The PDK used here is ASAP7 with modified .lib files: the timing, capacitance and power values were changed, while the .lef, .gds and wire RC files are unchanged. All results below are for the modified .lib, and differ from what the original PDK gives.

**src/rtl/btn_debounce_bank.sv**
```systemverilog
`timescale 1ns/1ps
// btn_debounce_bank
// ------------------
// Multi-channel button conditioner. Each raw pin is synchronised into the
// clk domain and has its polarity normalised so that 1 = pressed. It is then
// debounced by a saturating counter. The debounced level also produces
// registered one-cycle press and release strobes.
//
// Optional auto-repeat: define BTN_DEBOUNCE_REPEAT_EN to get per-channel hold
// counters driving btn_repeat. With the macro undefined, btn_repeat is tied
// low and no hold logic exists.
//
// Parameters:
//   N_CH            number of button channels
//   DEBOUNCE_CYCLES consecutive stable synced cycles needed to change level (>=1)
//   SYNC_STAGES     synchroniser depth (>=2)
//   ACTIVE_LOW      per-channel mask, bit=1 means the raw pin is active-low
//   HOLD_CYCLES     cycles after the press cycle before the first repeat strobe
//   REPEAT_CYCLES   period of the following repeat strobes
//
// Ports:
//   clk          system clock
//   rst          asynchronous active-high reset
//   btn_raw      raw pin levels, asynchronous to clk
//   btn_level    debounced level, 1 = pressed
//   btn_press    one-cycle strobe in the first cycle btn_level reads 1
//   btn_release  one-cycle strobe in the first cycle btn_level reads 0
//   btn_repeat   one-cycle auto-repeat strobes while held (feature only)
module btn_debounce_bank #(
    parameter int                N_CH            = 3,
    parameter int                DEBOUNCE_CYCLES = 16,
    parameter int                SYNC_STAGES     = 2,
    parameter logic [N_CH-1:0]   ACTIVE_LOW      = '0,
    parameter int                HOLD_CYCLES     = 64,
    parameter int                REPEAT_CYCLES   = 32
) (
    input  logic            clk,
    input  logic            rst,
    input  logic [N_CH-1:0] btn_raw,
    output logic [N_CH-1:0] btn_level,
    output logic [N_CH-1:0] btn_press,
    output logic [N_CH-1:0] btn_release,
    output logic [N_CH-1:0] btn_repeat
);

    localparam int CW = $clog2(DEBOUNCE_CYCLES + 1);
    // Count value seen on the edge where the counter would reach DEBOUNCE_CYCLES.
    localparam logic [CW-1:0] DB_LAST = CW'(DEBOUNCE_CYCLES - 1);

    // ------------------------------------------------------------------
    // Synchroniser. Flops reset to the inactive raw level, so an
    // active-low pin idling high does not look like a press on reset exit.
    // ------------------------------------------------------------------
    logic [N_CH-1:0] sync_q [SYNC_STAGES];
    logic [N_CH-1:0] pressed_sync;

    always_ff @(posedge clk or posedge rst) begin
        if (rst) begin
            for (int unsigned s = 0; s < SYNC_STAGES; s++) begin
                sync_q[s] <= ACTIVE_LOW;
            end
        end else begin
            sync_q[0] <= btn_raw;
            for (int unsigned s = 1; s < SYNC_STAGES; s++) begin
                sync_q[s] <= sync_q[s-1];
            end
        end
    end

    assign pressed_sync = sync_q[SYNC_STAGES-1] ^ ACTIVE_LOW;

    // ------------------------------------------------------------------
    // Debounce counters and strobe generation
    // ------------------------------------------------------------------
    logic [CW-1:0]   cnt_q [N_CH];
    logic [CW-1:0]   cnt_d [N_CH];
    logic [N_CH-1:0] level_d;
    logic [N_CH-1:0] press_d;
    logic [N_CH-1:0] release_d;

    always_comb begin
        level_d = btn_level;
        for (int unsigned i = 0; i < N_CH; i++) begin
            cnt_d[i] = cnt_q[i];
            if (pressed_sync[i] == btn_level[i]) begin
                // Any return to the current level restarts the count.
                cnt_d[i] = '0;
            end else if (cnt_q[i] == DB_LAST) begin
                level_d[i] = ~btn_level[i];
                cnt_d[i]   = '0;
            end else begin
                cnt_d[i] = cnt_q[i] + CW'(1);
            end
        end
        press_d   = level_d & ~btn_level;
        release_d = ~level_d & btn_level;
    end

    always_ff @(posedge clk or posedge rst) begin
        if (rst) begin
            for (int unsigned i = 0; i < N_CH; i++) begin
                cnt_q[i] <= '0;
            end
            btn_level   <= '0;
            btn_press   <= '0;
            btn_release <= '0;
        end else begin
            for (int unsigned i = 0; i < N_CH; i++) begin
                cnt_q[i] <= cnt_d[i];
            end
            btn_level   <= level_d;
            btn_press   <= press_d;
            btn_release <= release_d;
        end
    end

`ifdef BTN_DEBOUNCE_REPEAT_EN
    // ------------------------------------------------------------------
    // Auto-repeat. The hold counter measures time since the press cycle
    // (or since the previous repeat). The phase selects the HOLD or REPEAT
    // target.
    // ------------------------------------------------------------------
    localparam int HMAX = (HOLD_CYCLES > REPEAT_CYCLES) ? HOLD_CYCLES : REPEAT_CYCLES;
    localparam int HW   = $clog2(HMAX + 1);
    localparam logic [HW-1:0] HOLD_LAST = HW'(HOLD_CYCLES - 1);
    localparam logic [HW-1:0] REP_LAST  = HW'(REPEAT_CYCLES - 1);

    typedef enum logic {
        PH_HOLD,
        PH_REPEAT
    } phase_t;

    phase_t          phase_q [N_CH];
    phase_t          phase_d [N_CH];
    logic [HW-1:0]   hold_q  [N_CH];
    logic [HW-1:0]   hold_d  [N_CH];
    logic [N_CH-1:0] repeat_d;

    always_comb begin
        repeat_d = '0;
        for (int unsigned i = 0; i < N_CH; i++) begin
            phase_d[i] = phase_q[i];
            hold_d[i]  = hold_q[i];
            // The counter is held clear in the press cycle and stays clear
            // on the releasing edge. Release therefore cancels a pending
            // repeat, and no repeat appears in the release cycle.
            if (!btn_level[i] || !level_d[i]) begin
                hold_d[i]  = '0;
                phase_d[i] = PH_HOLD;
            end else if (hold_q[i] == ((phase_q[i] == PH_HOLD) ? HOLD_LAST : REP_LAST)) begin
                repeat_d[i] = 1'b1;
                hold_d[i]   = '0;
                phase_d[i]  = PH_REPEAT;
            end else begin
                hold_d[i] = hold_q[i] + HW'(1);
            end
        end
    end

    always_ff @(posedge clk or posedge rst) begin
        if (rst) begin
            for (int unsigned i = 0; i < N_CH; i++) begin
                phase_q[i] <= PH_HOLD;
                hold_q[i]  <= '0;
            end
            btn_repeat <= '0;
        end else begin
            for (int unsigned i = 0; i < N_CH; i++) begin
                phase_q[i] <= phase_d[i];
                hold_q[i]  <= hold_d[i];
            end
            btn_repeat <= repeat_d;
        end
    end
`else
    assign btn_repeat = '0;
`endif

endmodule
```
**config.mk**
```make
export PLATFORM = asap7
export DESIGN_NAME = btn_debounce_bank
export DESIGN_NICKNAME = d
export VERILOG_FILES = /design/src/rtl/btn_debounce_bank.sv
export SDC_FILE = /design/constraint.sdc
export NUM_CORES = 1
export LEC_CHECK = 0
export BUFFER_PORTS_ARGS = -buffer_cell BUFx2_ASAP7_75t_R
export CORE_UTILIZATION = 25
export CORNER = TC
export CTS_CLUSTER_SIZE = 20
export DETAILED_ROUTE_END_ITERATION = 10
export HOLD_SLACK_MARGIN = 15.0
export PLACE_DENSITY = 0.42
export SLEW_MARGIN = 20
export SYNTH_ARGS = -nofsm -noshare
export SYNTH_HDL_FRONTEND = slang
export SYNTH_SLANG_ARGS = --single-unit
export TC_NLDM_LIB_FILES = /design/modified/asap7sc7p5t_AO_RVT_TT_nldm_211120.lib /design/modified/asap7sc7p5t_INVBUF_RVT_TT_nldm_220122.lib /design/modified/asap7sc7p5t_OA_RVT_TT_nldm_211120.lib /design/modified/asap7sc7p5t_SIMPLE_RVT_TT_nldm_211120.lib /design/modified/asap7sc7p5t_SEQ_RVT_TT_nldm_220123.lib
```
**constraint.sdc**
```tcl
# times in ps, capacitances in fF
create_clock -name clk -period 790 [get_ports clk]
set_input_delay 39.5 -clock clk [delete_from_list [all_inputs] [get_ports clk]]
set_output_delay 39.5 -clock clk [all_outputs]
set_load 1 [all_outputs]
```
**asap7_excerpts/config.mk**
```make
# Excerpt of asap7/config.mk
# The design's config.mk overrides what is set with ?=.
export DONT_USE_CELLS          = *x1p*_ASAP7* *xp*_ASAP7*
export DONT_USE_CELLS          += SDF* ICG*
export IO_PLACER_H             ?= M4
export IO_PLACER_V             ?= M5
export MIN_ROUTING_LAYER       ?= M2
export MIN_CLK_ROUTING_LAYER   ?= M4
export MAX_ROUTING_LAYER       ?= M7
```
**asap7_excerpts/tech.lef**
```lef
# Excerpt of asap7/lef/asap7_tech_1x_201209.lef
LAYER M1
  TYPE ROUTING ;
  DIRECTION VERTICAL ;
  PITCH 0.036 ;
  WIDTH 0.018 ;
END M1
LAYER M2
  TYPE ROUTING ;
  DIRECTION HORIZONTAL ;
  WIDTH 0.018 ;
  PITCH 0.045 0.036 ;
END M2
LAYER M3
  TYPE ROUTING ;
  DIRECTION VERTICAL ;
  PITCH 0.036 ;
  WIDTH 0.018 ;
END M3
LAYER M4
  TYPE ROUTING ;
  DIRECTION HORIZONTAL ;
  PITCH 0.048 ;
  WIDTH 0.024 ;
END M4
LAYER M5
  TYPE ROUTING ;
  DIRECTION VERTICAL ;
  PITCH 0.048 ;
  WIDTH 0.024 ;
END M5
LAYER M6
  TYPE ROUTING ;
  DIRECTION HORIZONTAL ;
  PITCH 0.064 ;
  WIDTH 0.032 ;
END M6
LAYER M7
  TYPE ROUTING ;
  DIRECTION VERTICAL ;
  PITCH 0.064 ;
  WIDTH 0.032 ;
  TYPE ROUTING ;
  DIRECTION VERTICAL ;
END M7
# Excerpt of asap7/lef/asap7sc7p5t_28_R_1x_220121a.lef
SITE asap7sc7p5t
  CLASS CORE ;
  SIZE 0.054 BY 0.270 ;
END asap7sc7p5t
```
**asap7_excerpts/setRC.tcl**
```tcl
# Excerpt of asap7/setRC.tcl
# Resistance in kohm and capacitance in fF, per um of wire. Final timing uses extracted values instead.
set_layer_rc -layer M2 -resistance 4.62311E-02 -capacitance 1.84542E-01
set_layer_rc -layer M3 -resistance 3.63251E-02 -capacitance 1.53955E-01
set_layer_rc -layer M4 -resistance 2.03083E-02 -capacitance 1.89434E-01
set_layer_rc -layer M5 -resistance 1.93005E-02 -capacitance 1.71593E-01
set_layer_rc -layer M6 -resistance 1.18619E-02 -capacitance 1.76146E-01
set_layer_rc -layer M7 -resistance 1.25311E-02 -capacitance 1.47030E-01
set_wire_rc -signal -resistance 3.23151E-02 -capacitance 1.73323E-01
set_wire_rc -clock -resistance 5.13971E-02 -capacitance 1.44549E-01
```
**asap7_excerpts/modified/cells.lib**
```liberty
/* modified .lib (not the original values) */
/* Excerpt of the modified library that the flow read. Cells: for some kinds of gate, the type with
   the most total area after synthesis of the first run. Some cells of the worst setup path after
   synthesis of the first run are included. Some of that path's arcs have their delay table, with
   only the index points near the path's slews and loads. The other tables are samples, cut to their
   first index points. All files have the units and conditions of the first. Everything else is left
   out. */
/* /design/modified/asap7sc7p5t_INVBUF_RVT_TT_nldm_220122.lib (modified) */
library (asap7sc7p5t_INVBUF_RVT_TT_nldm_211120) {
  delay_model : table_lookup;
  capacitive_load_unit (1,ff);
  leakage_power_unit : "1pW";
  time_unit : "1ps";
  voltage_unit : "1V";
  input_threshold_pct_fall : 50;
  input_threshold_pct_rise : 50;
  nom_voltage : 0.7;
  output_threshold_pct_fall : 50;
  output_threshold_pct_rise : 50;
  slew_lower_threshold_pct_fall : 10;
  slew_lower_threshold_pct_rise : 10;
  slew_upper_threshold_pct_fall : 90;
  slew_upper_threshold_pct_rise : 90;
  lu_table_template (delay_template_7x7_x1) {
    variable_1 : input_net_transition;
    variable_2 : total_output_net_capacitance;
  }
  cell (BUFx2_ASAP7_75t_R) {
    area : 0.0729;
    leakage_power () {
      value : 85.9484;
    }
    pin (Y) {
      direction : output;
      function : "A";
      max_capacitance : 92.16;
      timing () {
        related_pin : "A";
        timing_sense : positive_unate;
        timing_type : combinational;
        cell_rise (delay_template_7x7_x1) {
          index_1 ("5, 10, 20");
          index_2 ("1.44, 2.88, 5.76");
          values ( \
            "28.7937, 34.4311, 44.5897", \
            "31.8162, 37.3351, 47.6799", \
            "37.3089, 42.8652, 52.979" \
          );
        }
      }
    }
    pin (A) {
      direction : input;
      capacitance : 0.790733;
    }
  }
  cell (INVx1_ASAP7_75t_R) {
    area : 0.04374;
    leakage_power () {
      value : 49.1124;
    }
    pin (Y) {
      direction : output;
      function : "!A";
      max_capacitance : 46.08;
      timing () {
        related_pin : "A";
        timing_sense : negative_unate;
        timing_type : combinational;
        cell_rise (delay_template_7x7_x1) {
          index_1 ("5, 10, 20");
          index_2 ("0.72, 1.44, 2.88");
          values ( \
            "8.49579, 12.1047, 19.1579", \
            "10.7002, 14.2876, 21.2949", \
            "14.2596, 18.7804, 26.0325" \
          );
        }
      }
    }
    pin (A) {
      direction : input;
      capacitance : 0.793508;
    }
  }
}
/* /design/modified/asap7sc7p5t_OA_RVT_TT_nldm_211120.lib (modified) */
library (asap7sc7p5t_OA_RVT_TT_nldm_211120) {
  lu_table_template (delay_template_7x7_x1) {
    variable_1 : input_net_transition;
    variable_2 : total_output_net_capacitance;
  }
  cell (OA21x2_ASAP7_75t_R) {
    area : 0.10206;
    pin (Y) {
      direction : output;
      function : "(A1 * B) + (A2 * B)";
      max_capacitance : 92.16;
      timing () {
        related_pin : "A2";
        timing_sense : positive_unate;
        timing_type : combinational;
        cell_rise (delay_template_7x7_x1) {
          index_1 ("20, 40, 80");
          index_2 ("1.44, 2.88");
          values ( \
            "32.1043, 36.8498", \
            "38.9861, 43.7966", \
            "48.028, 52.8751" \
          );
        }
      }
    }
    pin (A1) {
      direction : input;
      capacitance : 0.787651;
    }
    pin (A2) {
      direction : input;
      capacitance : 0.830545;
    }
    pin (B) {
      direction : input;
      capacitance : 0.813169;
    }
  }
  cell (OAI21x1_ASAP7_75t_R) {
    area : 0.11664;
    leakage_power () {
      value : 105.064;
    }
    pin (Y) {
      direction : output;
      function : "(!A1 * !A2) + (!B)";
      max_capacitance : 46.08;
    }
    pin (A1) {
      direction : input;
      capacitance : 1.57961;
    }
    pin (A2) {
      direction : input;
      capacitance : 1.35255;
    }
    pin (B) {
      direction : input;
      capacitance : 1.77598;
    }
  }
}
/* /design/modified/asap7sc7p5t_SIMPLE_RVT_TT_nldm_211120.lib (modified) */
library (asap7sc7p5t_SIMPLE_RVT_TT_nldm_211120) {
  lu_table_template (delay_template_7x7_x1) {
    variable_1 : input_net_transition;
    variable_2 : total_output_net_capacitance;
  }
  power_lut_template (power_template_7x7_x1) {
    variable_1 : input_transition_time;
    variable_2 : total_output_net_capacitance;
  }
  cell (AND3x1_ASAP7_75t_R) {
    area : 0.08748;
    leakage_power () {
      value : 59.4484;
    }
    pin (Y) {
      direction : output;
      function : "(A * B * C)";
      max_capacitance : 46.08;
      timing () {
        related_pin : "A";
        timing_sense : positive_unate;
        timing_type : combinational;
        cell_rise (delay_template_7x7_x1) {
          index_1 ("5, 10");
          index_2 ("0.72, 1.44, 2.88");
          values ( \
            "25.6267, 30.0522, 37.6204", \
            "27.1428, 31.6236, 39.1049" \
          );
        }
      }
      internal_power () {
        related_pin : "C";
        rise_power (power_template_7x7_x1) {
          index_1 ("5, 10");
          index_2 ("0.72, 1.44");
          values ( \
            "0.12211, 0.127437", \
            "0.118095, 0.123177" \
          );
        }
      }
    }
    pin (A) {
      direction : input;
      capacitance : 0.636935;
    }
    pin (B) {
      direction : input;
      capacitance : 0.597256;
    }
    pin (C) {
      direction : input;
      capacitance : 0.596473;
    }
  }
  cell (NAND2x1_ASAP7_75t_R) {
    area : 0.08748;
    leakage_power () {
      value : 61.1278;
    }
    pin (Y) {
      direction : output;
      function : "(!A) + (!B)";
      max_capacitance : 46.08;
      timing () {
        related_pin : "A";
        timing_sense : negative_unate;
        timing_type : combinational;
        cell_rise (delay_template_7x7_x1) {
          index_1 ("5, 10");
          index_2 ("0.72, 1.44");
          values ( \
            "12.7638, 16.4098", \
            "14.8738, 18.6394" \
          );
        }
      }
    }
    pin (A) {
      direction : input;
      capacitance : 1.38626;
    }
    pin (B) {
      direction : input;
      capacitance : 1.38646;
    }
  }
  cell (NOR2x1_ASAP7_75t_R) {
    area : 0.08748;
    leakage_power () {
      value : 82.8834;
    }
    pin (Y) {
      direction : output;
      function : "(!A * !B)";
      max_capacitance : 46.08;
      timing () {
        related_pin : "B";
        timing_sense : negative_unate;
        timing_type : combinational;
        cell_rise (delay_template_7x7_x1) {
          index_1 ("40, 80");
          index_2 ("0.72, 1.44, 2.88");
          values ( \
            "24.4539, 31.8457, 43.4625", \
            "31.0445, 41.1185, 56.6292" \
          );
        }
      }
    }
    pin (A) {
      direction : input;
      capacitance : 1.39189;
    }
    pin (B) {
      direction : input;
      capacitance : 1.41388;
    }
  }
  cell (OR3x1_ASAP7_75t_R) {
    area : 0.08748;
    leakage_power () {
      value : 73.102;
    }
    pin (Y) {
      direction : output;
      function : "(A) + (B) + (C)";
      max_capacitance : 46.08;
    }
    pin (A) {
      direction : input;
      capacitance : 0.863603;
    }
    pin (B) {
      direction : input;
      capacitance : 0.807471;
    }
    pin (C) {
      direction : input;
      capacitance : 0.807888;
    }
  }
  cell (OR4x1_ASAP7_75t_R) {
    area : 0.10206;
    pin (Y) {
      direction : output;
      function : "(A) + (B) + (C) + (D)";
      max_capacitance : 46.08;
      timing () {
        related_pin : "A";
        timing_sense : positive_unate;
        timing_type : combinational;
        cell_fall (delay_template_7x7_x1) {
          index_1 ("20, 40, 80, 160");
          index_2 ("2.88, 5.76");
          values ( \
            "65.1189, 80.9147", \
            "73.2016, 89.0098", \
            "86.4817, 102.76", \
            "105.283, 121.513" \
          );
        }
      }
    }
    pin (A) {
      direction : input;
      capacitance : 0.870416;
    }
    pin (B) {
      direction : input;
      capacitance : 0.805708;
    }
    pin (C) {
      direction : input;
      capacitance : 0.799754;
    }
    pin (D) {
      direction : input;
      capacitance : 0.828159;
    }
  }
  cell (TIEHIx1_ASAP7_75t_R) {
    area : 0.04374;
    leakage_power () {
      value : 0.534868;
    }
    pin (H) {
      direction : output;
      function : "1";
    }
  }
  cell (XOR2x2_ASAP7_75t_R) {
    area : 0.16038;
    leakage_power () {
      value : 215.365;
    }
    pin (Y) {
      direction : output;
      function : "(A * !B) + (!A * B)";
      max_capacitance : 92.16;
      timing () {
        related_pin : "A";
        timing_sense : positive_unate;
        timing_type : combinational;
        when : "!B";
        cell_rise (delay_template_7x7_x1) {
          index_1 ("5, 10, 20");
          index_2 ("1.44, 2.88, 5.76");
          values ( \
            "39.4194, 46.1048, 57.5624", \
            "41.4837, 48.1645, 59.6219", \
            "45.3114, 51.961, 63.3785" \
          );
        }
      }
      internal_power () {
        related_pin : "B";
        when : "!A";
        rise_power (power_template_7x7_x1) {
          index_1 ("5, 10");
          index_2 ("1.44, 2.88");
          values ( \
            "0.192117, 0.198125", \
            "0.189398, 0.195738" \
          );
        }
      }
    }
    pin (A) {
      direction : input;
      capacitance : 1.2155;
    }
    pin (B) {
      direction : input;
      capacitance : 1.28308;
    }
  }
}
/* /design/modified/asap7sc7p5t_SEQ_RVT_TT_nldm_220123.lib (modified) */
library (asap7sc7p5t_SEQ_RVT_TT_nldm_220123) {
  lu_table_template (delay_template_7x7) {
    variable_1 : input_net_transition;
    variable_2 : total_output_net_capacitance;
  }
  power_lut_template (passive_power_template_7x1) {
    variable_1 : input_transition_time;
  }
  cell (DFFASRHQNx1_ASAP7_75t_R) {
    area : 0.37908;
    leakage_power () {
      value : 210.645;
    }
    pin (QN) {
      direction : output;
      function : "IQN";
      max_capacitance : 46.08;
      timing () {
        related_pin : "CLK";
        timing_sense : non_unate;
        timing_type : rising_edge;
        cell_fall (delay_template_7x7) {
          index_1 ("5, 10");
          index_2 ("2.88, 5.76, 11.52");
          values ( \
            "70.5769, 84.6776, 107.373", \
            "72.3927, 86.4932, 109.194" \
          );
        }
      }
    }
    pin (CLK) {
      direction : input;
      capacitance : 0.532334;
      internal_power () {
        when : "(!D * !RESETN * !SETN * !QN)";
        rise_power (passive_power_template_7x1) {
          index_1 ("5, 10");
          values ( \
            "0.264344, 0.261467" \
          );
        }
      }
    }
    pin (D) {
      direction : input;
      capacitance : 0.645931;
    }
    pin (RESETN) {
      direction : input;
      capacitance : 0.850758;
    }
    pin (SETN) {
      direction : input;
      capacitance : 1.24137;
    }
    ff (IQN,IQNN) {
      clear : "!SETN";
      clocked_on : "CLK";
      next_state : "!D";
      preset : "!RESETN";
    }
  }
}
```
# results with the modified .lib
## After elaboration in Yosys (flattened, before gate mapping)

Cells that the tools add are included.

| storage, ports and cells | value |
|---|---|
| bits in registers | 30 |
| bits of input ports | 5 |
| output and inout bits | 12 |
| logic and storage cells | 36 |

| operators by class | value |
|---|---|
| $add $sub $neg | 3 |
| equal/unequal tests | 6 |
| multiplexer cells | 12 |
| bitwise operators | 7 |

Operators by type and width:

| operator | count |
|---|---|
| $mux W5 | 6 |
| $add A5 B1 Y5 const B | 3 |
| $eq A5 B4 Y1 const B | 3 |
| $and A3 B3 Y3 | 2 |
| $mux W1 | 6 |
| $not A3 Y3 | 2 |
| $eq A1 B1 Y1 | 3 |
| $not A1 Y1 | 3 |

## Logic depth before layout (Yosys ltp)

Gate-level depths: netlist of the first run.

| depth | value |
|---|---|
| depth after elaboration | 5 |
| depth in mapped cells | 3 |
| depth with buffers taken out | 3 |

## Worst setup path after synthesis of the first run

Ideal clock, no wire load.

| timing path | value |
|---|---|
| path type | reg-to-reg |
| start point | register cnt_q[10] (netlist bit) |
| end point | register btn_level[0] |
| data arrival time | 236.8 ps |
| data required time | 767.4 ps |
| path slack | 530.5 ps |
| stages on the path, launching flop included | 4 |
| period minus slack after synthesis | 259.5 ps |
| cells stage by stage | DFFASRHQNx1 > OR4x1 > NOR2x1 > OA21x2 |

| between the ends | value |
|---|---|
| word-level cells in the longest chain between the ends | 3 |

RTL lines:

| element | RTL line | text |
|---|---|---|
| from (decl) | 75 | `logic [CW-1:0] cnt_q [N_CH];` |
| from (signal, indexed assignment) | 109 | `cnt_q[i] <= cnt_d[i];` |
| $eq A5 B4 Y1 | 88 | `end else if (cnt_q[i] == DB_LAST) begin` |
| $mux W1 | 88 |  |
| $mux W1 | 85 | `if (pressed_sync[i] == btn_level[i]) begin` |
| to (signal assigned) | 111 | `btn_level <= level_d;` |
| to (decl) | 40 | `output logic [N_CH-1:0] btn_level,` |

No other way between the ends.

## Worst setup path in the final report of the first run

| timing path | value |
|---|---|
| start point | register btn_level[2] |
| end point | output port btn_level[2] |

No word-level cell between the ends.

## Cells and area after synthesis of the first run, for the excerpt's cell types

Instances and area:

| library cell | count | area of all instances (µm²) |
|---|---|---|
| DFFASRHQNx1 | 30 | 11.372 |
| AND3x1 | 15 | 1.312 |
| XOR2x2 | 6 | 0.962 |
| INVx1 | 19 | 0.831 |
| OR3x1 | 6 | 0.525 |
| OAI21x1 | 3 | 0.350 |
| OA21x2 | 3 | 0.306 |
| NAND2x1 | 3 | 0.262 |
| NOR2x1 | 3 | 0.262 |
| BUFx2 | 3 | 0.219 |
| OR4x1 | 2 | 0.204 |
| TIEHIx1 | 1 | 0.044 |
| types not in the excerpt (3) | 8 | 0.685 |
| total | 102 | 17.336 |

## Cell delays on the worst setup path before layout of the first run

Ideal clock, no wire load.

| launch | value |
|---|---|
| path type | reg-to-reg |
| clock arrival at the launching flip-flop | 0.0 ps |

Arcs:

| library cell | timing arc | edges | input transition (ps) | fanout | load (fF) | cell delay (ps) |
|---|---|---|---|---|---|---|
| DFFASRHQNx1 | CLK->QN | rise->fall | 0.0 | 5 | 5.01 | 79.2 |
| OR4x1 | A->Y | fall->fall | 54.2 | 4 | 3.44 | 81.0 |
| NOR2x1 | B->Y | fall->rise | 47.1 | 3 | 2.02 | 38.5 |
| OA21x2 | A2->Y | rise->rise | 48.1 | 1 | 0.65 | 38.2 |

| at the end point | value |
|---|---|
| data arrival time | 236.8 ps |
| data required time | 767.4 ps |
| path slack | 530.5 ps |

# results with the modified .lib
==> results.sh, run 1 <==
export IMPL_cpLargestDelayFamily="flip-flops"
export IMPL_leakagePower_nw=9.32
export IMPL_synth_seq_cells=30
export IMPL_die_area_um2=107
export IMPL_min_period_ps=301
export IMPL_status="complete, no violations"
export IMPL_fin_skew_ps=10.3
export IMPL_io_pins=17
export IMPL_hold_violations=0
export IMPL_diodes=0
export IMPL_min_period_over_period=0.381
export IMPL_grt_pass1_wl_um=421
export IMPL_std_cell_rows=30
export IMPL_drtIter0Drc=30
export IMPL_critPathLaunch="btn_level[2]"
export IMPL_crit_type="reg2out"
export IMPL_cts_root_buf="BUFx2"
export IMPL_relSlewSlack=0.438
export IMPL_synth_xor_area_frac=0.0555
export IMPL_clock_sinks=30
export IMPL_drive_above_1_share=0.288
export IMPL_crit_chain="INVx1, BUFx2"
export IMPL_critPathCapture="btn_level[2]"
export IMPL_rsz0062_at_grt="no"
export IMPL_layoutNonFillerInstCount=220
export IMPL_hpwlAfterDp_um=183
export IMPL_wl_m4_um=27
export IMPL_synth_simple_area_share=0.185
export IMPL_cts_tree="done"
export IMPL_cts_htree_levels=2
export IMPL_syn_area_per_cell_um2=0.170
export IMPL_rr_worst_depth=3
export IMPL_powerDensity_nw_per_um2=2820
export IMPL_grt_usage=0.0314
export IMPL_cp_depth=2
export IMPL_tightest_slew_ps=180
export IMPL_cp_required_ps=751
export IMPL_clk_latency_ps=97
export IMPL_clockBufferDepth=2
export IMPL_timing_fmax_mhz=3320
export IMPL_critPathSlowestCell="DFFASRHQNx1"
export IMPL_synth_warning_count=1
export IMPL_dr_pass1_iters=2
export IMPL_syn_inst=102
export IMPL_synth_cell_types=15
export IMPL_grt_ovfl_total=0
export IMPL_crit_arrival_ps=261
export IMPL_port_buffers=13
export IMPL_slowest_delay_ps=84
export IMPL_r2r_slack_ps=507
export IMPL_core_area_um2=66.9
export IMPL_cts_resized_gates=0
export IMPL_path_max_fanout=3
export IMPL_cts_buffers=5
export IMPL_rr_startpoint="cnt_q[10]"
export IMPL_grt_max_degree=17
export IMPL_finalSetupViolCount=0
export IMPL_fin_tns_setup_ps=0
export IMPL_syn_to_final_growth_pct=29.6
export IMPL_hp_class="in2async"
export IMPL_seq_area_frac_synth=0.656
export IMPL_fillerInstances=335
export IMPL_die_w_um=10.3
export IMPL_initial_core_util=0.259
export IMPL_die_y_um=10.3
export IMPL_route_detailed_drc=0
export IMPL_wirelength_um=250
export IMPL_drv_cap=0
export IMPL_cts_clk_slew_worst_paths_ps=51
export IMPL_detail_route_wl_per_cell_um=1.14
export IMPL_slew_violations=0
export IMPL_dp_cells=204
export IMPL_critPathCaptureType="output port"
export IMPL_r2r_end="btn_level[0]"
export IMPL_ir_drop_v=0.000504
export IMPL_grt_pass1_vias=943
export IMPL_via_per_inst=4.67
export IMPL_synth_comb_area_leader="simple AND/OR/NAND/NOR gates"
export IMPL_place_congestion=0.492
export IMPL_synthAdderAreaFrac=0
export IMPL_synth_compound_area_frac=0.0378
export IMPL_synth_area_um2=17.3
export IMPL_dr_wl_m3_um=116
export IMPL_cp_buffers_inverters=2
export IMPL_ant_nets=0
export IMPL_critPathLaunchType="flip-flop"
export IMPL_layout_nets=166
export IMPL_final_util=0.336
export IMPL_wl_m2_um=99
export IMPL_placed_area_um2=21.3
export IMPL_design_area_um2=22.5
export IMPL_vias=1028
layer usage:
metal	global-route usage	vias to the layer above	share of wire
M7	0	-	0
M6	0	0	0
M5	0.0136	0	0.028
M4	0.0243	8	0.11
M3	0.0548	46	0.46
M2	0.0629	577	0.40
M1	-	397	-
report_power, final:
part / total, W / switching (W) / leakage [nW] / internal [W]
sequential: 0.0000318 / 0.00000237 / 3.35 / 0.0000295
combinational: 0.00000746 / 0.00000396 / 5.65 / 0.00000349
clock: 0.0000241 / 0.0000156 / 0.312 / 0.00000854
total: 0.0000634 / 0.0000219 / 9.32 / 0.0000415
repair_timing:
| item | in CTS | in global routing |
|---|---|---|
| hold endpoints to repair | 17 | 0 |
| setup endpoints to repair | 0 | 0 |
| hold buffers | 10 | 0 |
| setup buffers | 0 | 0 |
layout by cell type (no fill, tap or decap):
cell and n:
OR4x2 1, OAI21x1 3, XOR2x2 6, BUFx5 1, NOR2x1 3, AND2x2 6, BUFx2 28, OR4x1 2
DFFASRHQNx1 30, TIELOx1 3, OR3x1 6, BUFx3 1, AND3x1 15, INVx1 19, TIEHIx1 30, NAND2x1 3
OA21x2 3
area by class of cell:
class,instances,area (um2),share of cell area
tie cells,33,1.44,0.0642
clock buffers,6,0.481,0.0214
well taps,60,1.75,0.0779
multi-input cells,48,4.83,0.215
repair buffers,24,1.76,0.0785
flip-flops and latches,30,11.4,0.506
inverters,19,0.831,0.0370
worst min path at each step:
| stage | endpoint |
|---|---|
| after global placement | pressed_sync[0] |
| final | sync_q[5] |
| after CTS | sync_q[5] |
| after detailed placement | pressed_sync[0] |
| after global routing | sync_q[5] |
| after floorplan | sync_q[3] |
worst reg2reg max path, stage by stage (launching register included):
cell         delay [ps]
DFFASRHQNx1          95
OR4x1                85
NOR2x1               44
OA21x2               41
cell families after synthesis:
logic type      count (synthesis)
buf+inv                        22
other cells                     2
xor+xnor                        6
flops                          30
simple gates                   36
compound gates                  6
synthesized netlist by cell type (all sizes together):
cell type	instances	share of area
BUF	3	0.013
AND3	15	0.076
NAND2	3	0.015
TIELO	1	0.0025
NOR2	3	0.015
OR3	6	0.030
TIEHI	1	0.0025
OAI21	3	0.020
AND2	6	0.030
DFFASRHQN	30	0.66
XOR2	6	0.056
OA21	3	0.018
OR4	3	0.019
INV	19	0.048
through the flow:
step / power [W] / hold slack, ps / setup slack, ps
floorplan: 0.0000387 / 28.6 / 531
global placement: 0.0000394 / 53.4 / 524
detailed placement: 0.0000396 / 54.0 / 517
CTS: 0.0000642 / 21.2 / 484
global route: 0.0000664 / 20.7 / 473
finish: 0.0000634 / 20.2 / 489
flip-flops by register name (all words and copies together), names as in the netlist:
signal / flops
cnt_q: 15
btn_level: 3
btn_press: 3
sync_q: 3
pressed_sync: 3
btn_release: 3
No activity file was read; power rests on OpenSTA's default activity.
==> run 2: changes to the inputs <==
Settings changed: PLACE_DENSITY 0.42 to 0.43.
Clock period 790 ps to 265 ps, I/O delays scaled along.
# results with the modified .lib
==> results.sh, run 2 (same netlist as run 1, synthesis figures left out) <==
export IMPL_layout_nets=184
export IMPL_fin_skew_ps=10.8
export IMPL_cts_root_buf="BUFx2"
export IMPL_final_util=0.364
export IMPL_hold_violations=0
export IMPL_tightest_slew_ps=91.3
export IMPL_final_cell_mix="DFFASRHQNx1 (30), TIEHIx1 (30), BUFx2 (30)"
export IMPL_cts_buffers=5
export IMPL_drive_above_1_share=0.383
export IMPL_r2r_end="cnt_q[9]"
export IMPL_via_per_inst=4.50
export IMPL_route_detailed_drc=0
export IMPL_crit_type="reg2reg"
export IMPL_clockBufferDepth=2
export IMPL_r2r_slack_ps=-4
export IMPL_ant_nets=0
export IMPL_io_pins=17
export IMPL_ir_drop_v=0.00201
export IMPL_regMostFlops="cnt_q"
export IMPL_detail_route_wl_per_cell_um=1.13
export IMPL_std_cell_rows=30
export IMPL_violations="setup timing"
export IMPL_syn_to_final_growth_pct=40.6
export IMPL_largest_reg_flops=15
export IMPL_leakagePower_nw=11.5
export IMPL_setup_slack_ps=-3.73
export IMPL_drtIter0Drc=9
export IMPL_whs_ps=33.3
export IMPL_relSlewSlack=0.715
export IMPL_cts_tree="done"
export IMPL_hpwlAfterDp_um=178
export IMPL_cts_clk_slew_worst_paths_ps=56
export IMPL_rr_startpoint="btn_level[1]"
export IMPL_path_max_fanout=5
export IMPL_min_period_over_period=1.01
export IMPL_min_period_ps=269
export IMPL_port_buffers=13
export IMPL_drv_cap=0
export IMPL_slew_violations=0
export IMPL_layoutNonFillerInstCount=240
export IMPL_core_area_um2=66.9
export IMPL_critPathLaunchType="flip-flop"
export IMPL_dp_cells=210
export IMPL_dr_pass1_iters=3
export IMPL_timing_fmax_mhz=3720
export IMPL_die_y_um=10.3
export IMPL_grt_pass1_vias=1112
export IMPL_grt_pass1_wl_um=471
export IMPL_rsz0062_at_grt="yes"
export IMPL_fillerInstances=347
export IMPL_fin_tns_setup_ps=-6.40
export IMPL_status="finished, violations left"
export IMPL_clk_latency_ps=99
export IMPL_grt_usage=0.0344
export IMPL_hp_class="in2async"
export IMPL_cts_htree_levels=2
export IMPL_cp_required_ps=340
export IMPL_diodes=0
export IMPL_die_w_um=10.3
export IMPL_grt_max_degree=31
export IMPL_powerDensity_nw_per_um2=8450
export IMPL_clock_sinks=30
export IMPL_vias=1079
export IMPL_rr_worst_depth=3
export IMPL_die_area_um2=107
export IMPL_initial_core_util=0.259
export IMPL_grt_ovfl_total=0
export IMPL_finalSetupViolCount=2
export IMPL_place_congestion=0.485
export IMPL_critPathCaptureType="flip-flop"
export IMPL_wirelength_um=271
export IMPL_crit_arrival_ps=343
==> run 2: changes by cell type in the layout (fill, tap and decap cells not counted) <==
cell    change
BUFx3      +14
INVx2       +4
BUFx6f      +3
INVx1       -3
BUFx2       +2
==> run 2: area by class of cell <==
type                            instances  area [um2]  share of cell area
Timing Repair Buffer                   42        3.50               0.144
Tap cell                               60        1.75              0.0718
Clock buffer                            7       0.554              0.0227
Sequential cell                        30        11.4               0.467
Clock inverter                          1      0.0583             0.00239
Multi-Input combinational cell         48        4.83               0.198
Tie cell                               33        1.44              0.0592
Inverter                               19       0.875              0.0359
==> run 2: how the worst max path moves through the flow <==
stage,start,to,cells past startpoint
3_5_place_dp,cnt_q[5],btn_level[1],3
4_1_cts,cnt_q[12],btn_level[0],3
6_report,btn_level[1],cnt_q[9],3
3_3_place_gp,cnt_q[5],btn_level[1],3
5_1_grt,btn_level[1],cnt_q[9],3
2_1_floorplan,cnt_q[10],btn_level[0],3
==> run 2: metal layers <==
layer / vias up / wire length, um / global-route usage
M6: 0 / 0 / 0
M1: 435 / - / -
M4: 15 / 12 / 0.0168
M3: 24 / 136 / 0.0671
M2: 605 / 107 / 0.0665
M5: 0 / 15 / 0.0183
M7: - / 0 / 0
==> run 2: metrics by stage <==
| stage | instance area, um2 | power, W | setup WS, ps |
|---|---|---|---|
| after floorplan | 18.7 | 0.000115 | 5.54 |
| after global placement | 21.9 | 0.000122 | 2.31 |
| after detailed placement | 21.9 | 0.000122 | -0.336 |
| after CTS | 24.2 | 0.000208 | -4.03 |
| after global routing | 24.4 | 0.000215 | -8.93 |
| final | 24.4 | 0.000206 | -3.73 |
==> run 2: timing repair <==
item / CTS / global route
setup buffers: 6 / 2
setup endpoints to repair: 10 / 16
pin swaps: 3 / 9
gates resized for setup: 4 / 2
hold endpoints to repair: 33 / 0
hold buffers: 14 / 0
==> run 2: critical path: stages (launching register included) <==
cell         delay [ps]
DFFASRHQNx1          85
BUFx3                50
XOR2x2               73
AND3x1               36
==> run 2: power by group <==
group	total [W]	leakage [nW]	internal [W]	switching [W]
Combinational	0.0000328	7.71	0.0000160	0.0000169
Sequential	0.0000921	3.35	0.0000878	0.00000431
Clock	0.0000810	0.404	0.0000296	0.0000514
